<file path="config.mk">
export PLATFORM = asap7
export DESIGN_NAME = oam_dma_bus
export DESIGN_NICKNAME = d
export VERILOG_FILES = /design/src/rtl/sm83_pkg.sv /design/src/rtl/oam_dma_bus_hram.sv /design/src/rtl/oam_dma_bus.sv
export SDC_FILE = /design/constraint.sdc
export NUM_CORES = 1
export LEC_CHECK = 0
export BUFFER_PORTS_ARGS = -buffer_cell BUFx2_ASAP7_75t_R
export CAP_MARGIN = 40
export CORE_ASPECT_RATIO = 1.1
export CORE_MARGIN = 0.5
export CORE_UTILIZATION = 50
export CORNER = TC
export CTS_BUF_LIST = BUFx8_ASAP7_75t_R
export DETAILED_ROUTE_END_ITERATION = 16
export GPL_ROUTABILITY_DRIVEN = 0
export PLACE_DENSITY = 0.79
export SYNTH_ARGS = -nofsm -noshare
export SYNTH_HDL_FRONTEND = slang
export SYNTH_SLANG_ARGS = --single-unit
</file>
<file path="constraint.sdc">
# times in ps, capacitances in fF
create_clock -name clk -period 429 [get_ports clk]
set_input_delay 42.9 -clock clk [delete_from_list [all_inputs] [get_ports clk]]
set_output_delay 42.9 -clock clk [all_outputs]
set_load 5 [all_outputs]
</file>
<file path="src/rtl/sm83_pkg.sv">
// sm83_pkg: shared types and address map for the SM83 bus fabric.
// Holds the core bus types, the OAM DMA state encoding, the read-data
// source select, the fixed register/HRAM addresses and two small helpers
// used by the DMA bus block.
package sm83_pkg;

   typedef logic [15:0] addr_t;
   typedef logic [7:0]  data_t;

   typedef enum logic [1:0] {
      DMA_IDLE  = 2'd0,
      DMA_START = 2'd1,
      DMA_XFER  = 2'd2,
      DMA_LAST  = 2'd3
   } dma_state_t;

   // Source of cpu_r_data, chosen one cycle ahead of the data.
   typedef enum logic [1:0] {
      RSEL_MEM  = 2'd0,
      RSEL_HRAM = 2'd1,
      RSEL_REG  = 2'd2,
      RSEL_FF   = 2'd3
   } rd_sel_t;

   localparam addr_t DMA_REG_ADDR = 16'hFF46;
   localparam addr_t HRAM_BASE    = 16'hFF80;
   localparam addr_t HRAM_END     = 16'hFFFE;

   function automatic logic is_hram(input addr_t a);
      return (a >= HRAM_BASE) && (a <= HRAM_END);
   endfunction

   // Pages E0-FF are echo space; fetch from the underlying page 0x20 lower.
   function automatic data_t dma_src_page(input data_t p);
      return (p >= 8'hE0) ? (p - 8'h20) : p;
   endfunction

endpackage

</file>
<file path="src/rtl/oam_dma_bus_hram.sv">
// hram: 127 x 8 high RAM (FF80-FFFE) with registered read and write.
// Ports:
//   clk     - clock
//   r_en    - read enable; r_data updates only when set
//   r_idx   - read index (address - FF80)
//   w_en    - write enable
//   w_idx   - write index (address - FF80)
//   w_data  - write data
//   r_data  - read data, valid the cycle after r_idx
// Contents are deliberately not reset.
import sm83_pkg::*;

module hram (
   input  logic       clk,
   input  logic       r_en,
   input  logic [6:0] r_idx,
   input  logic       w_en,
   input  logic [6:0] w_idx,
   input  data_t      w_data,
   output data_t      r_data
);

   data_t mem [0:126];

   // Read-before-write on a same-cycle collision at one index.
   always_ff @(posedge clk) begin
      if (w_en) begin
         mem[w_idx] <= w_data;
      end
      if (r_en) begin
         r_data <= mem[r_idx];
      end
   end

endmodule

</file>
<file path="src/rtl/oam_dma_bus.sv">
// oam_dma_bus: sits between the core bus and memory, owns the DMA register
// (FF46) and HRAM, and runs the OAM DMA engine that copies DMA_LEN bytes
// from page {src,00} to OAM_BASE.
// Ports:
//   clk, rst                  - clock, synchronous active-high reset
//   cpu_r_addr                - core read address
//   cpu_w_addr/data/wen       - core write port
//   cpu_r_data                - core read data, one cycle after cpu_r_addr
//   mem_r_addr                - memory read address
//   mem_w_addr/data/wen       - memory write port
//   mem_r_data                - memory read data, one cycle after mem_r_addr
//   dma_active                - high while the DMA owns the memory port
import sm83_pkg::*;

module oam_dma_bus #(
   parameter int    DMA_LEN  = 160,
   parameter addr_t OAM_BASE = 16'hFE00
) (
   input  logic  clk,
   input  logic  rst,
   input  addr_t cpu_r_addr,
   input  addr_t cpu_w_addr,
   input  data_t cpu_w_data,
   input  logic  cpu_w_wen,
   output data_t cpu_r_data,
   output addr_t mem_r_addr,
   output addr_t mem_w_addr,
   output data_t mem_w_data,
   output logic  mem_w_wen,
   input  data_t mem_r_data,
   output logic  dma_active
);

   localparam logic [7:0] LAST_IDX = 8'(DMA_LEN - 1);

   dma_state_t state, state_next;
   logic [7:0] idx, idx_next;
   data_t      page;
   rd_sel_t    rd_sel, rd_sel_next;
   data_t      hram_data;

   logic reg_wr, hram_wr, hram_rd;

   assign reg_wr  = cpu_w_wen && (cpu_w_addr == DMA_REG_ADDR);
   assign hram_wr = cpu_w_wen && is_hram(cpu_w_addr);
   assign hram_rd = is_hram(cpu_r_addr);

   hram u_hram (
      .clk    (clk),
      .r_en   (hram_rd),
      .r_idx  (cpu_r_addr[6:0]),
      .w_en   (hram_wr),
      .w_idx  (cpu_w_addr[6:0]),
      .w_data (cpu_w_data),
      .r_data (hram_data)
   );

   always_ff @(posedge clk) begin
      if (rst) begin
         state  <= DMA_IDLE;
         idx    <= 8'h00;
         page   <= 8'h00;
         rd_sel <= RSEL_MEM;
      end else begin
         state  <= state_next;
         idx    <= idx_next;
         rd_sel <= rd_sel_next;
         if (reg_wr) begin
            page <= cpu_w_data;
         end
      end
   end

   // Next state. idx stops at LAST_IDX, so it never wraps even for 256.
   always_comb begin
      state_next = state;
      idx_next   = idx;
      case (state)
         DMA_IDLE:  state_next = DMA_IDLE;
         DMA_START: begin
            state_next = DMA_XFER;
            idx_next   = 8'h00;
         end
         DMA_XFER: begin
            if (idx == LAST_IDX) begin
               state_next = DMA_LAST;
            end else begin
               idx_next = idx + 8'd1;
            end
         end
         DMA_LAST:  state_next = DMA_IDLE;
         default:   state_next = DMA_IDLE;
      endcase
      // A register write always (re)starts, dropping the in-flight byte.
      if (reg_wr) begin
         state_next = DMA_START;
      end
   end

   // Memory port: pass-through from the core unless the DMA owns it. The
   // DMA write in cycle i stores the byte read in cycle i-1, so it trails
   // the read address by one.
   always_comb begin
      dma_active = (state == DMA_XFER) || (state == DMA_LAST);
      mem_r_addr = cpu_r_addr;
      mem_w_addr = cpu_w_addr;
      mem_w_data = cpu_w_data;
      mem_w_wen  = cpu_w_wen && !reg_wr && !hram_wr;
      if (dma_active) begin
         mem_r_addr = {dma_src_page(page), idx};
         mem_w_data = mem_r_data;
         if (state == DMA_LAST) begin
            mem_w_addr = OAM_BASE + {8'h00, idx};
            mem_w_wen  = 1'b1;
         end else begin
            mem_w_addr = OAM_BASE + {8'h00, idx} - 16'd1;
            mem_w_wen  = (idx != 8'h00);
         end
      end
   end

   always_comb begin
      rd_sel_next = RSEL_MEM;
      if (cpu_r_addr == DMA_REG_ADDR) begin
         rd_sel_next = RSEL_REG;
      end else if (hram_rd) begin
         rd_sel_next = RSEL_HRAM;
      end else if (dma_active) begin
         rd_sel_next = RSEL_FF;
      end
   end

   always_comb begin
      cpu_r_data = mem_r_data;
      case (rd_sel)
         RSEL_MEM:  cpu_r_data = mem_r_data;
         RSEL_HRAM: cpu_r_data = hram_data;
         RSEL_REG:  cpu_r_data = page;
         RSEL_FF:   cpu_r_data = 8'hFF;
         default:   cpu_r_data = mem_r_data;
      endcase
   end

endmodule

</file>
==> results of run 1 <==
==> state kept, by name, summed over array words and instances (netlist names) <==
name and count:
idx 8, page 8, rd_sel 2, state 2, u_hram.mem 1016, u_hram.r_data 8
==> synth_stat cells, types with 22 or more instances <==
master	number
INVx1	488
OAI21x1	31
BUFx3	22
AND3x1	118
AO221x1	23
DFFHQNx1	1044
OR3x1	42
AND2x2	54
OA211x2	470
AO21x1	428
OA33x2	60
OR4x1	26
NOR2x1	41
BUFx2	488
OR2x2	41
OA21x2	1037
NAND2x1	1297
==> cell families (layout without fill, tap and decap cells) <==
family / Yosys count / in the layout / synth area share [%]
AND/OR/NAND/NOR: 1656 / 1656 / 19.92
XOR/XNOR: 9 / 9 / 0.1965
AO/OA/AOI/OAI: 2088 / 2088 / 29.93
buffers and inverters: 1017 / 985 / 8.507
flip-flops: 1044 / 1044 / 41.45
==> cells in the final DEF (no fill, tap or decap), drive strengths merged, types with 11 or more instances in the layout <==
cell type and n:
INV 546, OAI21 31, OR3 42, OA33 60
AO21 428, OA211 470, NAND2 1297, OR5 19
OR4 26, AND2 54, AOI21 16, AND3 118
AO221 23, NOR2 41, BUF 437, AND4 11
OA21 1037, DFFHQN 1044, OR2 41
==> what timing repair did <==
action,CTS,global route
hold buffers,7,0
cloned,0,0
setup buffers,3,0
setup endpoints to repair,5,3
gates resized for setup,2,3
endpoints found under the hold margin,36,0
pin swaps,1,1
==> stage by stage <==
stage          setup WS [ps]  std cells  power, mW
2_1_floorplan          58.54       5814      3.328
3_3_place_gp           18.21       5937      3.420
3_5_place_dp           18.24       5937      3.420
4_1_cts               0.5308       6152      5.549
5_1_grt            0.0006661       6153      5.658
6_report               15.82       6153      5.561
==> layout make-up <==
cell class,instances,area [um^2]
fillers,6878,693.6
multi-input cells,3753,367.7
flip-flops and latches,1044,304.5
repair buffers,291,29.29
clock buffers,146,25.54
inverters,489,21.49
well taps,371,10.82
clock inverters,59,3.630
==> worst min path at each step <==
stage	end	slack [ps]	cells past startpoint
floorplan	u_hram.mem[100][5]	63	2
global placement	u_hram.mem[54][3]	65	2
detailed placement	u_hram.mem[102][4]	65	2
CTS	u_hram.mem[64][2]	3	2
global route	u_hram.mem[72][0]	2	2
finish	u_hram.mem[72][0]	11	2
==> power groups by stage <==
stage / registers (mW) / logic (mW) / clock network (mW)
6_report: 2.89 / 0.446 / 2.22
3_3_place_gp: 2.98 / 0.436 / 0
4_1_cts: 2.89 / 0.439 / 2.22
3_5_place_dp: 2.98 / 0.436 / 0
2_1_floorplan: 2.98 / 0.346 / 0
5_1_grt: 2.89 / 0.456 / 2.31
==> metal layers <==
| layer | vias up | GRT usage (%) | part of all wire [%] |
|---|---|---|---|
| M1 | 19410 | - | - |
| M2 | 28630 | 31.31 | 35 |
| M3 | 3862 | 26.07 | 49 |
| M4 | 315 | 3.071 | 14 |
| M5 | 2 | 1.964 | 1.8 |
| M6 | 0 | 0 | 0.0059 |
| M7 | - | 0 | 0 |
==> worst reg2reg max path, stage by stage, from the launching register on <==
cell and delay, ps:
DFFHQNx2 60, BUFx3 30, OR4x1 48, OR2x2 36
OR3x1 43, NAND2x1 31, OR4x1 34, NAND3x1 15
AOI21x1 12, BUFx2 20
==> run summary, run 1 <==
register area share after synthesis -> 41.45%
CTS tree -> built
worst r2r src -> idx[1]
Fmax -> 2420 MHz
Layout Utilization -> 52.38%
Main synth FF type -> DFFHQNx1
failing checks -> slew limit
row count -> 148
Slew @ Worst Pin -> 345.1 ps
syn_nets -> 5865
average size of a mapped cell -> 0.1263 um^2
M3 WL -> 8338 um
Setup Skew -> 8.782 ps
Critical-path top delay cell -> DFFHQNx2
final setup vio count -> 0
global-route wire length before repair -> 25270 um
switching power -> 1.319 mW
reg-to-reg endpoint -> idx[7]
Startpoint Class -> flop
Clock Sinks -> 1044
fraction of layout instances using a drive strength above 1 -> 37.29%
Via density -> 8.487
vias in the first global route -> 44850
crit path time final -> 413.2 ps
Seq pwr share -> 52.0%
Syn Inst Count -> 5814
Internal -> 4.241 mW
end point of the critical path -> mem_w_wen
Stages on worst setup path -> 7
ys async rst share -> 0%
core area -> 1457 um^2
HP Class -> input port to flop
M2 wire length -> 6028 um
routed vias -> 52220
RSZ-0062 raised after global routing -> no
Netlist Area Pre-Place -> 734.4 um^2
Power Density -> 7288 nW/um^2
Avg WL per Cell -> 2.769 um
worst skew pair latency -> 108 ps
Die Span Y -> 41.20 um
number of diodes -> 0
CP arrival -> 370 ps
DRC violations left -> 0
largest net degree at the start of global routing -> 160
Gate power share -> 8.0%
Synth area leaders -> DFFHQNx1, NAND2x1, OA21x2
H-tree depth -> 3
cell area after layout -> 762.9 um^2
Cell Chain, Critical Path -> OA211x2 > AND3x2 > AND2x4 > AND3x4 > AOI21x1 > AO21x1 > BUFx3
Max stage delay on crit path -> 60 ps
Seq cells post-synth -> 1044
Worst Path Required -> 386 ps
Placed Area -> 732.3 um^2
gr usage total -> 12.82%
Hold Slack -> 10.61 ps
Num CTS Buffers -> 116
# Max-Cap Violations -> 0
fin nets -> 5746
die area -> 1547 um^2
Initial DRT Pass Iterations -> 7
Initial Util -> 50.42%
post-DP HPWL -> 10870 um
WL final -> 17040 um
DIE WIDTH -> 37.54 um
path type of the worst setup path -> flop to primary output
M4 WL -> 2356 um
Peak VDD IR -> 0.003218 V
synth warn -> 1
root buf cell -> BUFx8
number of DRC markers in iteration 0 -> 1425
CP top delay family -> compound AO/OA/AOI/OAI gates
post-synth top area cell -> DFFHQNx1
status -> finished, violations left
Leak -> 776.8 nW
Syn-to-layout area delta -> 3.883%
max-slew violations -> 40
Routed Antenna Nets -> 0
Yosys cell types -> 35
Clk network pwr share -> 40.0%
Worst R2R Setup Slack -> 89 ps
Hold Fails Final Rpt -> 0
Critical Path Fanout Max -> 3
IO Port Bufs -> 100
top-area cell type share of the netlist area -> 41.45%
total grt overflow -> 0
Sw Share -> 23.72%
clock buffer depth -> 3
setup TNS -> 0 ps
worst relative slew slack -> -7.829%
worst r2r path cells -> 9
Worst-path clk slew -> 16 ps
Worst Path Buf+Inv -> 1
Ports -> 101
start point of the critical path -> state[1]
fin crit share -> 96.31%
critical path capture point type -> primary output
Min-Delay Startpoint -> cpu_w_data[0]
(Power assumes the default switching activity.)
==> run 2: changes to the inputs <==
--- a/config.mk
+++ b/config.mk
@@ -14,7 +14,7 @@
 export CTS_BUF_LIST = BUFx8_ASAP7_75t_R
 export DETAILED_ROUTE_END_ITERATION = 16
 export GPL_ROUTABILITY_DRIVEN = 0
-export PLACE_DENSITY = 0.79
+export PLACE_DENSITY = 0.75
 export SYNTH_ARGS = -nofsm -noshare
 export SYNTH_HDL_FRONTEND = slang
 export SYNTH_SLANG_ARGS = --single-unit
==> run 2 against run 1 <==
The flow now finishes without violations. Wire length up 2.1%. Worst hold slack better by 2.7 ps. Fmax down 0.44%. Combinational power up 1%. Critical path depth down 1. Sequential share of layout area down 0.16 points. Die area unchanged. Global-route usage up 0.34 points. Setup slack worse by 1.8 ps. Largest cell class unchanged. Largest power group unchanged. Highest routed layer is now M7.
==> run summary, run 2 (synthesis gave the netlist of run 1 again) <==
Initial DRT Pass Iterations -> 6 (-1)
root buf cell -> BUFx8
max-slew violations -> 0 (-100%)
Tot Pwr -> 5.583 mW (+0.41%)
Setup Skew -> 7.950 ps (-0.8315 ps)
Critical-path top delay cell -> DFFHQNx2
Syn-to-layout area delta -> 4.310%
CTS tree -> built
final setup vio count -> 0 (unchanged)
Filler cells -> 7115 (+3.4%)
Max stage delay on crit path -> 59 ps (about the same)
H-tree depth -> 3 (unchanged)
crit path time final -> 415.0 ps (+1.824 ps)
Initial Util -> 50.42% (unchanged)
Reg area -> 304.5 um^2 (unchanged)
total grt overflow -> 0 (unchanged)
post-DP HPWL -> 11260 um (+3.6%)
critical path capture point type -> primary output
CP arrival -> 372 ps (+2 ps)
Num CTS Buffers -> 118 (+1.7%)
fin nets -> 5786 (+0.70%)
Placed Area -> 735.1 um^2 (+0.38%)
routed vias -> 52080 (-0.27%)
footprint of the multi-input gates -> 367.6 um^2 (about the same)
Leak -> 781.1 nW (+0.56%)
# Max-Cap Violations -> 0 (unchanged)
Worst Path Required -> 386 ps (about the same)
core area -> 1457 um^2 (unchanged)
status -> completed
Startpoint Class -> flop
Fmax -> 2410 MHz (-0.44%)
fraction of layout instances using a drive strength above 1 -> 37.77% (+0.48 points)
IO Port Bufs -> 100 (unchanged)
Via density -> 8.405 (-0.96%)
worst skew pair latency -> 107 ps (about the same)
vias in the first global route -> 45100 (+0.56%)
row count -> 148 (unchanged)
WL final -> 17390 um (+2.1%)
number of DRC markers in iteration 0 -> 1401 (-1.7%)
Power Density -> 7288 nW/um^2 (about the same)
largest net degree at the start of global routing -> 85 (-47%)
global-route wire length before repair -> 25750 um (+1.9%)
path type of the worst setup path -> flop to primary output
Layout Utilization -> 52.60% (+0.22 points)
most common cell after layout, fill and taps aside -> NAND2x1
RSZ-0062 raised after global routing -> yes
Clock Sinks -> 1044 (unchanged)
DIE WIDTH -> 37.54 um (unchanged)
Peak VDD IR -> 0.003317 V (+3.1%)
DRC violations left -> 0 (unchanged)
Ports -> 101 (unchanged)
Cell Chain, Critical Path -> BUFx10 > INVx1 > BUFx5 > OA211x2 > AO21x1 > BUFx2
worst relative slew slack -> 30.95% (+39 points)
number of diodes -> 0 (unchanged)
commonest non-fill, non-tap cells in the layout -> NAND2x1, DFFHQNx1, OA21x2
Hold Slack -> 13.28 ps (+2.674 ps)
Routed Antenna Nets -> 0 (unchanged)
gr usage total -> 13.16% (+0.34 points)
max reg flops -> 1016 (unchanged)
cell area after layout -> 766.1 um^2 (+0.41%)
Avg WL per Cell -> 2.807 um (+1.4%)
clock buffer depth -> 3 (unchanged)
Critical Path Fanout Max -> 55 (+52)
die area -> 1547 um^2 (unchanged)
Die Span Y -> 41.20 um (unchanged)
Slew @ Worst Pin -> 221.0 ps (-124.1 ps)
Worst-path clk slew -> 17 ps (about the same)
Largest Register -> u_hram.mem
HP Class -> input port to flop
Hold Fails Final Rpt -> 0 (unchanged)
fin crit share -> 96.74% (+0.43 points)
[run 2: cell count changes in the layout (fill, tap and decap cells not counted), sizes merged]
cell  delta
BUF     +40
INV      +3
[run 2: power by group]
part / internal [mW] / switching, mW / total, mW
Combinational: 0.177 / 0.273 / 0.451
Sequential: 2.89 / 0.00421 / 2.89
Clock: 1.19 / 1.05 / 2.24
Total: 4.26 / 1.32 / 5.58
[run 2: worst paths after layout]
path	start	end	slack [ps]	cells past startpoint
max	state[1]	mem_r_addr[13]	14	6
min reg2reg	u_hram.mem[99][2]	u_hram.mem[99][2]	65	2
max reg2reg	idx[1]	idx[7]	89	9
min	rst	idx[5]	13	5
[run 2: routing by layer]
metal	part of all wire [%]	global-route usage, %	wire length, um	vias to the layer above
M7	0.011	0.01423	2	-
M6	0	0	0	2
M5	2.3	2.451	402	2
M4	13	3.406	2200	325
M3	49	26.60	8440	3437
M2	36	31.70	6347	28820
M1	-	-	-	19490
[run 2: worst max-delay path: cells and delay by family, from the launching register on]
| family | cells | cell delay (ps) |
|---|---|---|
| DFF | 1 | 59 |
| buffers and inverters | 4 | 128 |
| AOI/OAI and AO/OA | 2 | 72 |
[run 2: what timing repair did]
action                                  4_1_cts  5_1_grt
hold buffers                                 10        0
resized for setup                             9        2
endpoints found under the hold margin        51        0
pin swaps                                     1        0
endpoints found under the setup margin       28        2
setup buffers                                 3        0
[run 2: final cells by class]
class	instances	area share, %
Clock buffer	148	3.380
Clock inverter	62	0.4910
Inverter	489	2.805
Multi-Input combinational cell	3753	47.99
Sequential cell	1044	39.74
Tap cell	371	1.412
Timing Repair Buffer	329	4.178
[run 2: through the flow]
step           TNS [ps]  instances  worst slack, ps
4_1_cts               0       6196            3.057
2_1_floorplan         0       5814            58.54
3_5_place_dp          0       5973            13.39
5_1_grt          -1.497       6196           -1.497
6_report              0       6196            13.99
3_3_place_gp          0       5973            13.52
==> run 3: changes to the inputs <==
--- a/config.mk
+++ b/config.mk
@@ -7,14 +7,16 @@
 export LEC_CHECK = 0
 export BUFFER_PORTS_ARGS = -buffer_cell BUFx2_ASAP7_75t_R
 export CAP_MARGIN = 40
+export CELL_PAD_IN_SITES_DETAIL_PLACEMENT = 0
+export CELL_PAD_IN_SITES_GLOBAL_PLACEMENT = 1
 export CORE_ASPECT_RATIO = 1.1
-export CORE_MARGIN = 0.5
+export CORE_MARGIN = 0.75
 export CORE_UTILIZATION = 50
 export CORNER = TC
 export CTS_BUF_LIST = BUFx8_ASAP7_75t_R
 export DETAILED_ROUTE_END_ITERATION = 16
 export GPL_ROUTABILITY_DRIVEN = 0
-export PLACE_DENSITY = 0.75
+export PLACE_DENSITY = 0.88
 export SYNTH_ARGS = -nofsm -noshare
 export SYNTH_HDL_FRONTEND = slang
 export SYNTH_SLANG_ARGS = --single-unit
==> run 3 against run 2 <==
Power increased by 1.1%. Sequential cell count is the same. Clock-buffer cell count up 7. Largest cell class unchanged.
==> run summary, run 3 (synthesis gave the netlist of run 1 again) <==
Gate power share -> 8.1% (about the same)
# Max-Cap Violations -> 0 (unchanged)
Placed Area -> 737.6 um^2 (+0.34%)
Die Span Y -> 41.70 um (+1.2%)
Slew @ Worst Pin -> 247.9 ps (+26.94 ps)
Initial Util -> 50.35% (-0.075 points)
number of diodes -> 0 (unchanged)
number of DRC markers in iteration 0 -> 1374 (-1.9%)
Num CTS Buffers -> 119 (+0.85%)
Layout Utilization -> 52.74% (+0.15 points)
pre-CTS setup slack -> 15.97 ps (+2.581 ps)
Worst-path clk slew -> 17 ps (about the same)
RSZ-0062 raised after global routing -> no
DP Cell Count -> 5991 (+0.30%)
Syn-to-layout area delta -> 4.755%
clock buffer depth -> 3 (unchanged)
Ports -> 101 (unchanged)
row count -> 148 (unchanged)
CTS tree -> built
die area -> 1586 um^2 (+2.6%)
critical path capture point type -> primary output
root buf cell -> BUFx8
switching power -> 1.328 mW (+0.29%)
worst skew pair latency -> 106 ps (about the same)
Clk network pwr share -> 40.7% (+0.6 points)
Internal -> 4.316 mW (+1.4%)
HP Class -> input port to flop
Setup Skew -> 7.422 ps (-0.5281 ps)
DIE WIDTH -> 38.04 um (+1.3%)
Largest Register -> u_hram.mem
Leak -> 786.8 nW (+0.73%)
WL final -> 17390 um (unchanged)
CP arrival -> 370 ps (-2 ps)
final setup vio count -> 0 (unchanged)
fin nets -> 5806 (+0.35%)
total grt overflow -> 0 (unchanged)
Fmax -> 2422 MHz (+0.53%)
core area -> 1459 um^2 (+0.15%)
max reg flops -> 1016 (unchanged)
worst relative slew slack -> 22.53% (-8.4 points)
largest net degree at the start of global routing -> 72 (-15%)
path type of the worst setup path -> flop to primary output
Via density -> 8.378 (-0.33%)
routed vias -> 52120 (+0.075%)
Avg WL per Cell -> 2.796 um (-0.40%)
fin crit share -> 96.22% (-0.51 points)
H-tree depth -> 3 (unchanged)
Startpoint Class -> flop
post-DP HPWL -> 11360 um (+0.85%)
Seq pwr share -> 51.2% (-0.6 points)
max-slew violations -> 0 (unchanged)
Initial DRT Pass Iterations -> 6 (unchanged)
vias in the first global route -> 44350 (-1.7%)
Clock Sinks -> 1044 (unchanged)
setup TNS -> 0 ps (unchanged)
Critical Path Fanout Max -> 3 (-95%)
Sw Share -> 23.53% (-0.19 points)
cell area after layout -> 769.3 um^2 (+0.43%)
Worst Path Required -> 386 ps (about the same)
gr usage total -> 12.73% (-0.43 points)
final std cells w/o fill -> 6221 (+0.40%)
setup ws final -> 16.20 ps (+2.202 ps)
DRC violations left -> 0 (unchanged)
Hold Fails Final Rpt -> 0 (unchanged)
global-route wire length before repair -> 25590 um (-0.60%)
most common cell after layout, fill and taps aside -> NAND2x1
crit path time final -> 412.8 ps (-2.202 ps)
commonest non-fill, non-tap cells in the layout -> NAND2x1, DFFHQNx1, OA21x2
fraction of layout instances using a drive strength above 1 -> 38.05% (+0.28 points)
Routed Antenna Nets -> 0 (unchanged)
IO Port Bufs -> 100 (unchanged)
Peak VDD IR -> 0.003776 V (+14%)
status -> completed
Power Density -> 7337 nW/um^2 (+0.67%)
-- run 3: cell count changes in the layout (fill, tap and decap cells not counted), moves of 2 or more --
cell,delta
BUFx8,+7
CKINVDCx6p67,-2
BUFx4,-2
BUFx6f,+14
BUFx3,+9
INVx1,-2
-- run 3: worst paths after layout --
check                          from                 to  slack [ps]  cells past startpoint
setup reg to reg             idx[1]             idx[7]          86                      9
hold reg to reg   u_hram.mem[30][5]  u_hram.mem[30][5]          65                      2
hold / removal                  rst             idx[5]          12                      5
setup / recovery           state[1]      mem_w_addr[7]          16                      7
-- run 3: power groups by stage --
| stage | Combinational [mW] | Clock (mW) | Sequential (mW) |
|---|---|---|---|
| floorplan | 0.346 | 0 | 2.98 |
| global placement | 0.450 | 0 | 2.98 |
| detailed placement | 0.450 | 0 | 2.98 |
| CTS | 0.452 | 2.30 | 2.89 |
| global route | 0.468 | 2.40 | 2.89 |
| finish | 0.456 | 2.30 | 2.89 |
-- run 3: what timing repair did --
action / in CTS / in global routing
endpoints found under the setup margin: 6 / 1
setup buffers: 3 / 1
resized for setup: 3 / 0
endpoints found under the hold margin: 49 / 0
hold buffers: 10 / 0
pin swaps: 1 / 0
-- run 3: worst max-delay path: stages, from the launching register on --
cell	delay [ps]
DFFHQNx2	59
OA211x2	32
AND3x2	33
AND2x2	25
AND3x1	32
XNOR2x2	38
AO21x1	20
BUFx3	24
-- run 3: per-stage QoR --
stage,power (mW),hold slack [ps]
final,5.645,12.16
after global routing,5.752,3.823
after CTS,5.648,0.8097
after detailed placement,3.433,64.72
after global placement,3.434,64.61
after floorplan,3.328,63.15
-- run 3: layout make-up --
class / instances / area [um^2]
fillers: 7307 / 689.4
multi-input cells: 3753 / 367.5
flip-flops and latches: 1044 / 304.5
repair buffers: 348 / 34.44
clock buffers: 155 / 27.12
inverters: 489 / 21.49
well taps: 371 / 10.82
clock inverters: 61 / 3.485
-- run 3: layer usage --
| metal | vias to the layer above | routed length, um | GRT usage [%] |
|---|---|---|---|
| M7 | - | 0 | 0 |
| M2 | 29090 | 6459 | 30.85 |
| M1 | 19540 | - | - |
| M5 | 2 | 365 | 2.303 |
| M3 | 3196 | 8601 | 26.19 |
| M4 | 295 | 1965 | 2.480 |
| M6 | 0 | 1 | 0 |
